$ cat src/rtl/imem_loader.sv
// Byte-serial program loader: parses a length/payload/checksum frame and writes
// big-endian 32-bit words into instruction memory while holding the CPU in reset.
module imem_loader #(
   parameter int          DEPTH_WORDS    = 256,
   parameter logic [31:0] BASE_ADDR      = 32'h0,
   parameter int          TIMEOUT_CYCLES = 65535
) (
   input  logic        SYS_clk,
   input  logic        SYS_reset,
   input  logic        LD_start,
   input  logic        LD_byte_valid,
   input  logic [7:0]  LD_byte,
   output logic        LD_byte_ready,
   output logic        IMEM_wr_en,
   output logic [31:0] IMEM_wr_addr,
   output logic [31:0] IMEM_wr_data,
   output logic        LD_cpu_hold,
   output logic        LD_busy,
   output logic        LD_done,
   output logic        LD_error,
   output logic [1:0]  LD_err_code
);

   localparam int          TW      = $clog2(TIMEOUT_CYCLES + 1);
   localparam logic [31:0] DEPTH_U = 32'(DEPTH_WORDS);

   typedef enum logic [2:0] {
      S_IDLE, S_LEN_HI, S_LEN_LO, S_DATA, S_WRITE, S_CSUM, S_DONE, S_ERROR
   } state_t;

   state_t        state;
   logic [7:0]    len_hi;
   logic [15:0]   n_words;
   logic [15:0]   word_cnt;
   logic [1:0]    byte_idx;
   logic [31:0]   word_sr;
   logic [31:0]   addr;
   logic [7:0]    csum;
   logic [TW-1:0] idle_cnt;

   logic        accept;
   logic [15:0] n_in;
   logic        len_bad;
   logic        timeout_hit;

   assign accept      = LD_byte_valid & LD_byte_ready;
   assign n_in        = {len_hi, LD_byte};
   assign len_bad     = (n_in == 16'd0) || ({16'd0, n_in} > DEPTH_U);
   assign timeout_hit = (idle_cnt == TW'(TIMEOUT_CYCLES - 1));

   always_ff @(posedge SYS_clk or posedge SYS_reset) begin
      if (SYS_reset) begin
         state         <= S_IDLE;
         len_hi        <= '0;
         n_words       <= '0;
         word_cnt      <= '0;
         byte_idx      <= '0;
         word_sr       <= '0;
         addr          <= '0;
         csum          <= '0;
         idle_cnt      <= '0;
         LD_byte_ready <= 1'b0;
         IMEM_wr_en    <= 1'b0;
         IMEM_wr_addr  <= '0;
         IMEM_wr_data  <= '0;
         LD_cpu_hold   <= 1'b0;
         LD_busy       <= 1'b0;
         LD_done       <= 1'b0;
         LD_error      <= 1'b0;
         LD_err_code   <= 2'd0;
      end else begin
         IMEM_wr_en <= 1'b0;
         case (state)
            // DONE and ERROR are sticky; a new start behaves exactly like IDLE.
            S_IDLE, S_DONE, S_ERROR: begin
               if (LD_start) begin
                  state         <= S_LEN_HI;
                  LD_busy       <= 1'b1;
                  LD_cpu_hold   <= 1'b1;
                  LD_done       <= 1'b0;
                  LD_error      <= 1'b0;
                  LD_err_code   <= 2'd0;
                  addr          <= BASE_ADDR;
                  csum          <= '0;
                  word_cnt      <= '0;
                  byte_idx      <= '0;
                  idle_cnt      <= '0;
                  LD_byte_ready <= 1'b1;
               end
            end
            S_LEN_HI, S_LEN_LO, S_DATA, S_CSUM: begin
               if (accept) begin
                  idle_cnt <= '0;
                  case (state)
                     S_LEN_HI: begin
                        len_hi <= LD_byte;
                        state  <= S_LEN_LO;
                     end
                     S_LEN_LO: begin
                        if (len_bad) begin
                           state         <= S_ERROR;
                           LD_error      <= 1'b1;
                           LD_busy       <= 1'b0;
                           LD_byte_ready <= 1'b0;
                           LD_err_code   <= 2'd1;
                        end else begin
                           n_words <= n_in;
                           state   <= S_DATA;
                        end
                     end
                     S_DATA: begin
                        csum     <= csum + LD_byte;
                        byte_idx <= byte_idx + 2'd1;
                        word_sr  <= {word_sr[23:0], LD_byte};
                        // Strobe is registered here so it is high during the WRITE cycle.
                        if (byte_idx == 2'd3) begin
                           state         <= S_WRITE;
                           LD_byte_ready <= 1'b0;
                           IMEM_wr_en    <= 1'b1;
                           IMEM_wr_addr  <= addr;
                           IMEM_wr_data  <= {word_sr[23:0], LD_byte};
                        end
                     end
                     S_CSUM: begin
                        LD_byte_ready <= 1'b0;
                        LD_busy       <= 1'b0;
                        if (LD_byte == csum) begin
                           state       <= S_DONE;
                           LD_done     <= 1'b1;
                           LD_cpu_hold <= 1'b0;
                        end else begin
                           state       <= S_ERROR;
                           LD_error    <= 1'b1;
                           LD_err_code <= 2'd2;
                        end
                     end
                     default: ;
                  endcase
               end else if (timeout_hit) begin
                  state         <= S_ERROR;
                  LD_error      <= 1'b1;
                  LD_busy       <= 1'b0;
                  LD_byte_ready <= 1'b0;
                  LD_err_code   <= 2'd3;
               end else begin
                  idle_cnt <= idle_cnt + 1'b1;
               end
            end
            S_WRITE: begin
               addr          <= addr + 32'd4;
               word_cnt      <= word_cnt + 16'd1;
               idle_cnt      <= '0;
               LD_byte_ready <= 1'b1;
               state         <= (word_cnt + 16'd1 == n_words) ? S_CSUM : S_DATA;
            end
            default: state <= S_IDLE;
         endcase
      end
   end

endmodule

$ cat config.mk
export PLATFORM = asap7
export DESIGN_NAME = imem_loader
export DESIGN_NICKNAME = d
export VERILOG_FILES = /design/src/rtl/imem_loader.sv
export SDC_FILE = /design/constraint.sdc
export NUM_CORES = 1
export LEC_CHECK = 0
export BUFFER_PORTS_ARGS = -buffer_cell BUFx4_ASAP7_75t_R
export CORE_ASPECT_RATIO = 1.75
export CORE_MARGIN = 1.5
export CORE_UTILIZATION = 60
export CORNER = TC
export DETAILED_ROUTE_END_ITERATION = 8
export PLACE_DENSITY = 0.92
export REMOVE_ABC_BUFFERS = 1
export SLEW_MARGIN = 0
export SYNTH_ARGS = -nofsm -noshare
export SYNTH_HDL_FRONTEND = slang
export SYNTH_SLANG_ARGS = --single-unit
$ cat constraint.sdc
# times in ps, capacitances in fF
create_clock -name SYS_clk -period 660 [get_ports SYS_clk]
set_input_delay 33 -clock SYS_clk [delete_from_list [all_inputs] [get_ports SYS_clk]]
set_output_delay 33 -clock SYS_clk [all_outputs]
set_load 5 [all_outputs]
==> results of run 1 <==
[flip-flops by register name, summed over array words and instances (netlist names), 8 cells and up]
name / count
IMEM_wr_addr: 30
IMEM_wr_data: 32
addr: 30
csum: 8
idle_cnt: 16
len_hi: 8
n_words: 16
word_cnt: 16
word_sr: 24
[worst min-delay path: cells and delay by family]
kind     cells  cell delay (ps)
buf+inv      3              102
[kinds of logic (layout without fill, tap and decap cells)]
logic type	count (synthesis)	in the layout	share of synthesized area, %
and+or+nand+nor	298	298	19.2
AOI/OAI and AO/OA	213	213	16.2
DFF	193	193	51.4
buffers and inverters	172	255	6.79
xor gates and xnor gates	48	48	5.46
adders and majority gates	8	8	0.942
other	2	195	0.0614
[layout make-up]
type                    instances  area (um2)  area share, %
flip-flops and latches        193        73.2           44.1
multi-input cells             567        59.5           35.9
repair buffers                104        10.1           6.08
tie cells                     195        8.53           5.14
inverters                     119        5.29           3.19
well taps                     150        4.37           2.64
clock buffers                  21        4.05           2.44
clock inverters                11       0.933          0.562
[cell usage in the layout, fill, tap and decap left out, drive strengths merged, types with 24 or more instances in the layout]
master     instances
DFFASRHQN        193
TIEHI            193
INV              130
BUF              125
OA21             108
NAND2            107
OR3               45
AND2              38
XNOR2             36
AND3              29
OAI21             28
AO21              26
AOI21             24
OR4               24
[worst max-delay path by stage]
stage	from	to	depth (start not counted)
final	state[2]	IMEM_wr_addr[12]	7
after floorplan	SYS_reset	IMEM_wr_addr[10]	1
after global routing	state[2]	IMEM_wr_addr[13]	7
after global placement	state[2]	IMEM_wr_addr[12]	7
after detailed placement	state[2]	IMEM_wr_addr[13]	7
after CTS	state[2]	IMEM_wr_addr[12]	7
[through the flow]
stage	instance area (um2)	instances	hold slack, ps	total power, W
4_1_cts	166	1357	0.532	0.00138
2_1_floorplan	146	1074	43.7	0.000961
3_5_place_dp	159	1307	57.6	0.00112
6_report	166	1360	6.14	0.00138
5_1_grt	166	1360	4.05	0.00142
3_3_place_gp	159	1307	57.1	0.00111
[repair_timing]
action / CTS / global route
setup buffers: 0 / 0
hold buffers: 18 / 3
hold endpoints to repair: 41 / 7
[power by group through the flow]
| stage | clock (W) | sequential (W) | combinational, W |
|---|---|---|---|
| 2_1_floorplan | 0 | 0.000519 | 0.000442 |
| 3_3_place_gp | 0 | 0.000524 | 0.000588 |
| 3_5_place_dp | 0 | 0.000527 | 0.000595 |
| 4_1_cts | 0.000265 | 0.000520 | 0.000600 |
| 5_1_grt | 0.000275 | 0.000526 | 0.000622 |
| 6_report | 0.000262 | 0.000520 | 0.000597 |
[per-layer routing]
layer / vias up / track usage [%]
M1: 3386 / -
M2: 5217 / 19.1
M3: 583 / 20.8
M4: 94 / 2.00
M5: 0 / 3.20
M6: 0 / 0
M7: - / 0
==> summary.txt, run 1 <==
Run status
  – Status: finished, final reports clean

Global route
  – GRT Util Overall: under 10%
  – Overflow after GRT: 0
  – Number of global-route vias before repair: about 8.6k
  – Global-route wire length before repair: ~4200 um
  – Largest net degree at the start of global routing: roughly 110

Detailed routing
  – Routed wire length: roughly 2600 um
  – Highest metal used: M5
  – Vias: a little over 9k
  – DRC Markers: 0
  – Pre-antenna DRT Iters: 4
  – M3 wire length: about 1500 um
  – Drt via density: around 6.8
  – Routed wire per std cell: approximately 1.9 um
  – Wl on M2: just under 800 um
  – Antenna-violating nets left: 0
  – 1st-iter DRT viols: about 280
  – WL M4: around 220 um

Setup path
  – Worst EP required: about 730 ps
  – Kind of critical path: reg -> reg
  – CP Buf/Inv Count: 3
  – CP arrival: approximately 580 ps
  – R2r setup slk: 150 ps
  – Top delay family on crit path: simple AND/OR/NAND/NOR gates
  – R2r worst-path depth: 7
  – CP peak stage delay: 75 ps
  – FF-to-FF End: IMEM_wr_addr[12]
  – CP endpoint kind: register
  – CP cell instances: INVx1 -> OR4x1 -> OR3x1 -> OR2x2 -> INVx3 -> BUFx6f -> OA21x2
  – Reg-to-reg startpoint: state[2]
  – CP max FO: about 110
  – Crit-path slowest cell: DFFASRHQNx1
  – CP Launch Type: register

Placed design
  – GPL Wtd Cong: 0.536
  – Pre-CTS setup slack: around 180 ps
  – HPWL Detailed: 1800 um
  – # port buffers: 81

Synthesis
  – Register area share after synthesis: 51.4%
  – Yosys warning count: 1
  – Syn_area_per_cell: about 0.15 um2
  – Largest area contributor in the netlist: DFFASRHQNx1
  – Mapped Cells: ~930
  – Top cell type's share of synthesized area: roughly half
  – Most common cell in the synthesized netlist: DFFASRHQNx1
  – Top post-synthesis cells by area: DFFASRHQNx1, OA21x2, NAND2x1
  – Most frequent cells after synthesis: DFFASRHQNx1, INVx1, OA21x2, NAND2x1, OR3x1
  – Async S/R FF share, synth: between 90% and 100%
  – Synthesis-stage register bit count: a little under 200
  – Cell Area, Synth: roughly 140 um2
  – Predominant post-synthesis flop cell: DFFASRHQNx1
  – Netlist cell types: 44

Floorplan
  – Die Span X: ~15 um
  – Die H: approximately 23 um
  – Core Footprint: approximately 240 um2
  – Starting Density: between 60% and 70%
  – Die area: between 300 and 400 um2
  – Number of placement rows: 75
  – I/O pin cnt: 84

Worst hold path
  – Class of the worst hold path: in -> async

STA
  – Relative slew slack: 17.9%
  – Worst-margin pin slew: between 200 and 300 ps
  – Final Cycle Share: a little under 80%
  – Fin. max-slew vios: 0
  – Final Skew: roughly 6.4 ps
  – Setup WS post-layout: between 100 and 150 ps
  – FMAX: between 1500 and 2000 MHz
  – Final setup viols: 0
  – RSZ-0062 raised after global routing: no
  – Final Hold Vio Count: 0
  – Fin crit period: between 500 and 600 ps
  – Setup TNS Final: 0 ps

Power and ir drop
  – Leak pwr: ~120 nW
  – Switching share of power: 38.7%
  – Cell Pwr Density: ~8300 nW/um2
  – Power share of the clock group: approximately a fifth
  – Register share of total power: approximately 38%
  – Comb power frac: 43.3%
  – P_int: 0.000845 W
  – Peak VDD IR: between 0.002 and 0.003 V
  – Sw Pwr: between 0.0005 and 0.0006 W

Clock network
  – Clock Tree Buf Depth: 2
  – Worst-Skew Late Latency: 88 ps
  – Clock-pin slew on the worst setup and hold paths: approximately 17 ps
  – Post-CTS sizing: 0
  – Clk Tree Root Cell: BUFx4
  – CTS tree: done
  – TritonCTS buffer count: 17
  – H-tree depth: 4
  – # clock sinks: approximately 190

Cells and area
  – Area delta synth->final: 16.5%
  – NumNets Final: 1213
  – Diode count: 0
  – Fin util: between 70% and 80%
  – Count of filler cells inserted in the layout: 1089
  – Fraction of layout cells with a size suffix above 1: approximately 30%

Run
  – # Max-Cap Violations: 0
No activity file was read; power rests on OpenSTA's default activity.
==> inputs of run 2 (changes only) <==
ABC_AREA = 1   (was unset)
CORE_UTILIZATION = 55   (was 60)
PLACE_DENSITY = 0.9   (was 0.92)
clock period = 444 ps   (was 660 ps; I/O delays follow)
==> run 2 against run 1 <==
Against the previous run: the flow now finishes with violations (negative hold slack); clock-buffer cell count grew 2; worst setup slack lost 91 ps; register-to-register slack lost 91 ps; via count grew 9.8%; die area grew 12%; combinational power grew 20%; area after synthesis grew 4.5%; final cell count grew 11%; total power grew 35%; synthesized cell count grew 13%; clock power grew 100%.
==> summary.txt, run 2 <==
Detailed routing
  – M3 wire length: approximately 1700 um
  – Vias: 10.2k
  – Highest metal used: M5
  – Pre-antenna DRT Iters: 4
  – DRC Markers: 0
  – Routed wire length: slightly below 3000 um
  – Wl on M2: about 860 um
  – Drt via density: slightly below 7
  – Routed wire per std cell: 1.94 um
  – WL M4: roughly 280 um
  – Antenna-violating nets left: 0
  – 1st-iter DRT viols: approximately 230

Global route
  – Global-route wire length before repair: between 4000 and 5000 um
  – Largest net degree at the start of global routing: just over 100
  – Number of global-route vias before repair: a little under 10k
  – GRT Util Overall: a little under a tenth
  – Overflow after GRT: 0

Cells and area
  – Largest reg by FF count: IMEM_wr_data
  – Count of filler cells inserted in the layout: approximately 1.2k
  – Design Area, Final: 177 um2
  – Top flop regs: IMEM_wr_data: 32 flops, IMEM_wr_addr: 30 flops, addr: 30 flops
  – Diode count: 0
  – Fraction of layout cells with a size suffix above 1: 18.6%
  – Commonest non-fill, non-tap cells in the layout: DFFASRHQNx1, TIEHIx1, INVx1, NOR2x1, AO21x1
  – Area delta synth->final: 19.0%
  – Max reg flops: 32
  – Fin cells: 1513
  – NumNets Final: ~1.4k

Placed design
  – # port buffers: 81
  – DP Area: about 170 um2
  – GPL Wtd Cong: roughly 0.55
  – HPWL Detailed: between 2000 and 2500 um
  – Dpl cells: 1461

Power and ir drop
  – Leak pwr: about 130 nW
  – Sw Pwr: 0.000739 W
  – Power share of the clock group: between 20% and 30%
  – P_int: roughly 0.0011 W
  – Register share of total power: ~34%
  – Switching share of power: 39.6%
  – Cell Pwr Density: 10500 nW/um2
  – Peak VDD IR: 0.00405 V
  – Comb power frac: 38.3%

Setup path
  – Most frequent CP cell: INVx1
  – Kind of critical path: reg -> reg
  – CP peak stage delay: around 63 ps
  – CP arrival: 439 ps
  – Crit path launch: csum[0]
  – Worst EP required: ~500 ps
  – Crit path to: csum[7]
  – CP Launch Type: register
  – CP max FO: 2
  – R2r worst-path depth: 12
  – Crit-path slowest cell: DFFASRHQNx1
  – FF-to-FF End: csum[7]
  – CP cell instances: INVx1 -> NAND2x1 -> FAx1 -> INVx1 -> OR3x1 -> OA211x2 -> FAx1 -> INVx1 -> OA211x2 -> AO21x1 -> XNOR2x2 -> OAI22x1
  – R2r setup slk: between 50 and 60 ps
  – CP endpoint kind: register
  – Reg-to-reg startpoint: csum[0]

Synthesis
  – Synthesis-stage register bit count: slightly below 200
  – Yosys warning count: 1
  – Netlist cell types: 45
  – Register area share after synthesis: between 40% and 50%
  – Largest area contributor in the netlist: DFFASRHQNx1
  – Most frequent cells after synthesis: DFFASRHQNx1, INVx1, NOR2x1, AO21x1, AND3x1
  – Top post-synthesis cells by area: DFFASRHQNx1, NOR2x1, AO21x1
  – Most common cell in the synthesized netlist: DFFASRHQNx1
  – Mapped Cells: 1053
  – Predominant post-synthesis flop cell: DFFASRHQNx1
  – Async S/R FF share, synth: 100%
  – Syn_area_per_cell: approximately 0.14 um2
  – Top cell type's share of synthesized area: between 40% and 50%
  – Cell Area, Synth: 149 um2

STA
  – RSZ-0062 raised after global routing: no
  – Fin crit period: 385 ps
  – Final Skew: 10.3 ps
  – Final Hold Vio Count: 5
  – FMAX: between 2000 and 3000 MHz
  – Relative slew slack: 6.74%
  – Final Cycle Share: 86.8%
  – Final setup viols: 0
  – Hold slack: -3.80 ps
  – Fin. max-slew vios: 0
  – Worst-margin pin slew: between 200 and 300 ps
  – Setup TNS Final: 0 ps

Floorplan
  – Number of placement rows: 80
  – Die area: roughly 380 um2
  – Die H: roughly 25 um
  – Core Footprint: ~270 um2
  – I/O pin cnt: 84
  – Starting Density: between 50% and 60%
  – Die Span X: ~15 um

Clock network
  – Clock-pin slew on the worst setup and hold paths: between 10 and 15 ps
  – Worst-Skew Late Latency: 83 ps
  – CTS tree: done
  – Clock Tree Buf Depth: 2
  – H-tree depth: 4
  – Clk Tree Root Cell: BUFx8
  – TritonCTS buffer count: 17
  – # clock sinks: slightly below 200

Run status
  – Status: complete, but fails checks
  – Failing checks: negative hold slack

Worst hold path
  – Class of the worst hold path: in -> async

Run
  – # Max-Cap Violations: 0
## run 2: metal layers
metal	vias up	global-route usage, %
M3	677	22.3
M1	3732	-
M6	0	0
M2	5694	18.1
M7	-	0
M4	87	2.46
M5	0	2.54
## run 2: cell families after synthesis
family	share of synthesized area, %
AOI/OAI and AO/OA	17.2
xor gates and xnor gates	2.83
adders and majority gates	0.548
buffers and inverters	8.02
DFF	49.1
other	0.0588
and+or+nand+nor	22.2
## run 2: cell type report
type                            instances  area (um2)  share of cell area, %
Timing Repair Buffer                  116        11.3                   6.36
Inverter                              187        8.59                   4.85
Tie cell                              195        8.53                   4.82
Clock buffer                           23        6.34                   3.58
Clock inverter                          9       0.846                  0.478
Tap cell                              160        4.67                   2.63
Multi-Input combinational cell        630        63.7                   36.0
Sequential cell                       193        73.2                   41.3
## run 2: power by group through the flow
stage / logic (W) / clock network [W] / registers (W)
2_1_floorplan: 0.000558 / 0 / 0.000624
3_3_place_gp: 0.000697 / 0 / 0.000631
3_5_place_dp: 0.000708 / 0 / 0.000634
4_1_cts: 0.000714 / 0.000527 / 0.000626
5_1_grt: 0.000747 / 0.000543 / 0.000633
6_report: 0.000716 / 0.000525 / 0.000626
## run 2: worst min-delay path by stage
stage,start,to,depth (start not counted)
floorplan,LD_byte[4],n_words[4],2
global placement,LD_done,LD_done,1
detailed placement,LD_done,LD_done,1
CTS,LD_byte_valid,LD_err_code[0],4
global route,LD_byte[3],IMEM_wr_data[3],4
finish,SYS_reset,IMEM_wr_data[23],3
## run 2: through the flow
stage	total power [W]	utilization, %	setup WS (ps)
after floorplan	0.00118	-	-176
after global placement	0.00133	62.8	72.8
after detailed placement	0.00134	62.8	65.7
after CTS	0.00187	66.0	61.3
after global routing	0.00192	66.0	45.4
final	0.00187	66.0	58.8
## run 2: critical path: cells and delay by family (launching register included)
family / cells / cell delay (ps)
xor+xnor: 1 / 27
compound gates: 4 / 112
flops: 1 / 63
fa+ha+maj: 2 / 56
simple gates: 2 / 44
buf+inv: 3 / 56
## run 2: what timing repair did
item / CTS / global route
endpoints found under the hold margin: 39 / 1
gates resized for setup: 0 / 0
setup buffers: 0 / 0
hold buffers: 19 / 1
==> inputs of run 3 (changes only) <==
--- a/config.mk
+++ b/config.mk
@@ -8,10 +8,11 @@
 export ABC_AREA = 1
 export BUFFER_PORTS_ARGS = -buffer_cell BUFx4_ASAP7_75t_R
+export CAP_MARGIN = 20
 export CORE_ASPECT_RATIO = 1.75
 export CORE_MARGIN = 1.5
-export CORE_UTILIZATION = 55
+export CORE_UTILIZATION = 40
 export CORNER = TC
 export DETAILED_ROUTE_END_ITERATION = 8
-export PLACE_DENSITY = 0.9
+export PLACE_DENSITY = 0.72
 export REMOVE_ABC_BUFFERS = 1
 export SLEW_MARGIN = 0
==> constraint.sdc (replaced) <==
# times in ps, capacitances in fF
create_clock -name SYS_clk -period 444 [get_ports SYS_clk]
set_input_delay 44.4 -clock SYS_clk [delete_from_list [all_inputs] [get_ports SYS_clk]]
set_output_delay 44.4 -clock SYS_clk [all_outputs]
set_load 5 [all_outputs]
==> run 3 against run 2 <==
Against the previous run: the flow now finishes without violations; utilization decreased by 18 points; combinational power fell by 0.6%; clock-buffer cell count rose by 4; cell area rose by 0.20%; worst setup slack lost 5.7 ps; largest cell class unchanged; largest power group unchanged.
==> summary.txt, run 3 (synthesized netlist as in run 2, its figures left out) <==
Run status
  – Status: finished, final reports clean

Worst hold path
  – Hold depth: 3
  – Hold Path Sink: LD_err_code[1]
  – Class of the worst hold path: in -> reg
  – Hold path startpoint: LD_byte_valid

Power and ir drop
  – Leak pwr: ~130 nW
  – Peak VDD IR: between 0.003 and 0.004 V
  – Cell Pwr Density: approximately 11000 nW/um2

Cells and area
  – Top flop regs: IMEM_wr_data: 32 flops, IMEM_wr_addr: 30 flops, addr: 30 flops
  – Area delta synth->final: 19.2%
  – Diode count: 0
  – Fin util: 48.1%
  – NumNets Final: between 1k and 1.5k
  – Commonest non-fill, non-tap cells in the layout: DFFASRHQNx1, TIEHIx1, INVx1, NOR2x1, AO21x1
  – Largest reg by FF count: IMEM_wr_data
  – Max reg flops: 32
  – Fraction of layout cells with a size suffix above 1: 17.9%

Clock network
  – Clock Tree Buf Depth: 2
  – Setup bufs post-CTS: 0
  – Worst-Skew Late Latency: 82 ps
  – CTS tree: done
  – # hold bufs at CTS: 9
  – Clk Tree Root Cell: BUFx8
  – H-tree depth: 4
  – TritonCTS buffer count: 17
  – Post-CTS sizing: 0
  – # clock sinks: just under 200
  – Clock-pin slew on the worst setup and hold paths: between 10 and 15 ps

Setup path
  – CP Buf/Inv Count: 3
  – R2r setup slk: 53 ps
  – CP Launch Type: register
  – Worst EP required: between 400 and 500 ps
  – CP cell instances: INVx1 -> NAND2x1 -> FAx1 -> INVx1 -> OR3x1 -> OA211x2 -> FAx1 -> INVx1 -> OA211x2 -> AO21x1 -> XNOR2x2 -> OAI22x1
  – FF-to-FF End: csum[7]
  – Kind of critical path: reg -> reg
  – Reg-to-reg startpoint: csum[0]
  – CP endpoint kind: register
  – Top delay family on crit path: compound AO/OA/AOI/OAI gates
  – CP peak stage delay: approximately 63 ps
  – Most frequent CP cell: INVx1
  – CP max FO: 2
  – Crit-path slowest cell: DFFASRHQNx1
  – CP arrival: 444 ps
  – R2r worst-path depth: 12

STA
  – Hold slack: approximately 9.9 ps
  – Worst-margin pin slew: between 150 and 200 ps
  – RSZ-0062 raised after global routing: no
  – Final Cycle Share: slightly below 90%
  – Final Hold Vio Count: 0
  – Final setup viols: 0
  – Fin crit period: ~400 ps
  – Setup TNS Final: 0 ps
  – Final Skew: 9.93 ps
  – Relative slew slack: 48.1%
  – Fin. max-slew vios: 0
  – FMAX: 2560 MHz

Floorplan
  – Die Span X: 17.6 um
  – I/O pin cnt: 84
  – Number of placement rows: between 90 and 100
  – Starting Density: 40.4%
  – Core Footprint: around 370 um2
  – Die area: about 500 um2
  – Die H: 28.5 um

Run
  – # Max-Cap Violations: 0

Global route
  – Overflow after GRT: 0
  – Global-route wire length before repair: around 4700 um
  – Number of global-route vias before repair: approximately 9.6k
  – Largest net degree at the start of global routing: 67
  – GRT Util Overall: a little over 7%

Placed design
  – HPWL Detailed: approximately 2100 um
  – GPL Wtd Cong: between 0.5 and 0.6
  – # port buffers: between 80 and 90

Detailed routing
  – DRC Markers: 0
  – Pre-antenna DRT Iters: 4
  – Vias: between 9k and 10k
  – Routed wire per std cell: 1.88 um
  – Antenna-violating nets left: 0
  – Routed wire length: ~2900 um
  – Drt via density: around 6.4
  – 1st-iter DRT viols: between 200 and 300
==> run 3: cell types whose count changed in the layout (fill, tap and decap cells not counted), sizes merged <==
cell  before  now
BUF      139  132
INV      196  191
==> run 3: area by class of cell <==
class	instances	area, um2
inverters	187	8.59
clock buffers	27	7.16
tie cells	195	8.53
clock inverters	4	0.365
repair buffers	105	10.5
fillers	1891	191
well taps	188	5.48
flip-flops and latches	193	73.2
multi-input cells	630	63.7
==> run 3: worst max path at each step <==
stage / startpoint / endpoint / slack [ps] / depth (start not counted)
3_3_place_gp: LD_byte[1] / csum[7] / 61 / 12
2_1_floorplan: state[0] / LD_byte_ready / -176 / 8
5_1_grt: csum[0] / csum[7] / 41 / 12
3_5_place_dp: LD_byte[1] / csum[7] / 58 / 12
4_1_cts: csum[0] / csum[7] / 53 / 12
6_report: csum[0] / csum[7] / 53 / 12
==> run 3: routing by layer <==
metal | part of all wire, % | routed length (um) | global-route usage (%)
M5 | 2.2 | 63 | 1.71
M7 | 0 | 0 | 0
M3 | 57 | 1650 | 16.4
M4 | 7.3 | 210 | 2.01
M2 | 33 | 953 | 14.2
M6 | 0 | 0 | 0
==> run 3: per-stage QoR <==
stage / std cells / setup slack [ps] / area (um2) / power (W)
detailed placement: 1489 / 58.3 / 169 / 0.00134
global placement: 1489 / 60.7 / 169 / 0.00133
global route: 1529 / 41.1 / 177 / 0.00194
finish: 1529 / 53.1 / 177 / 0.00188
CTS: 1529 / 52.9 / 177 / 0.00189
floorplan: 1205 / -176 / 154 / 0.00118
==> run 3: worst reg2reg max path: cells and delay by family, from the launching register on <==
family                   cells  stage delay (ps)
AND/OR/NAND/NOR              2               44
buffers and inverters        3               58
adder cells (fa/ha/maj)      2               61
flip-flops                   1               63
XOR/XNOR                     1               27
AO/OA/AOI/OAI                4              110
==> run 3: report_power, final <==
part	internal [W]	total (W)	switching (W)	leakage (nW)
clock	0.000341	0.000546	0.000204	11.6
combinational	0.000283	0.000712	0.000428	89.1
sequential	0.000533	0.000624	0.0000911	29.4
total	0.00116	0.00188	0.000724	130
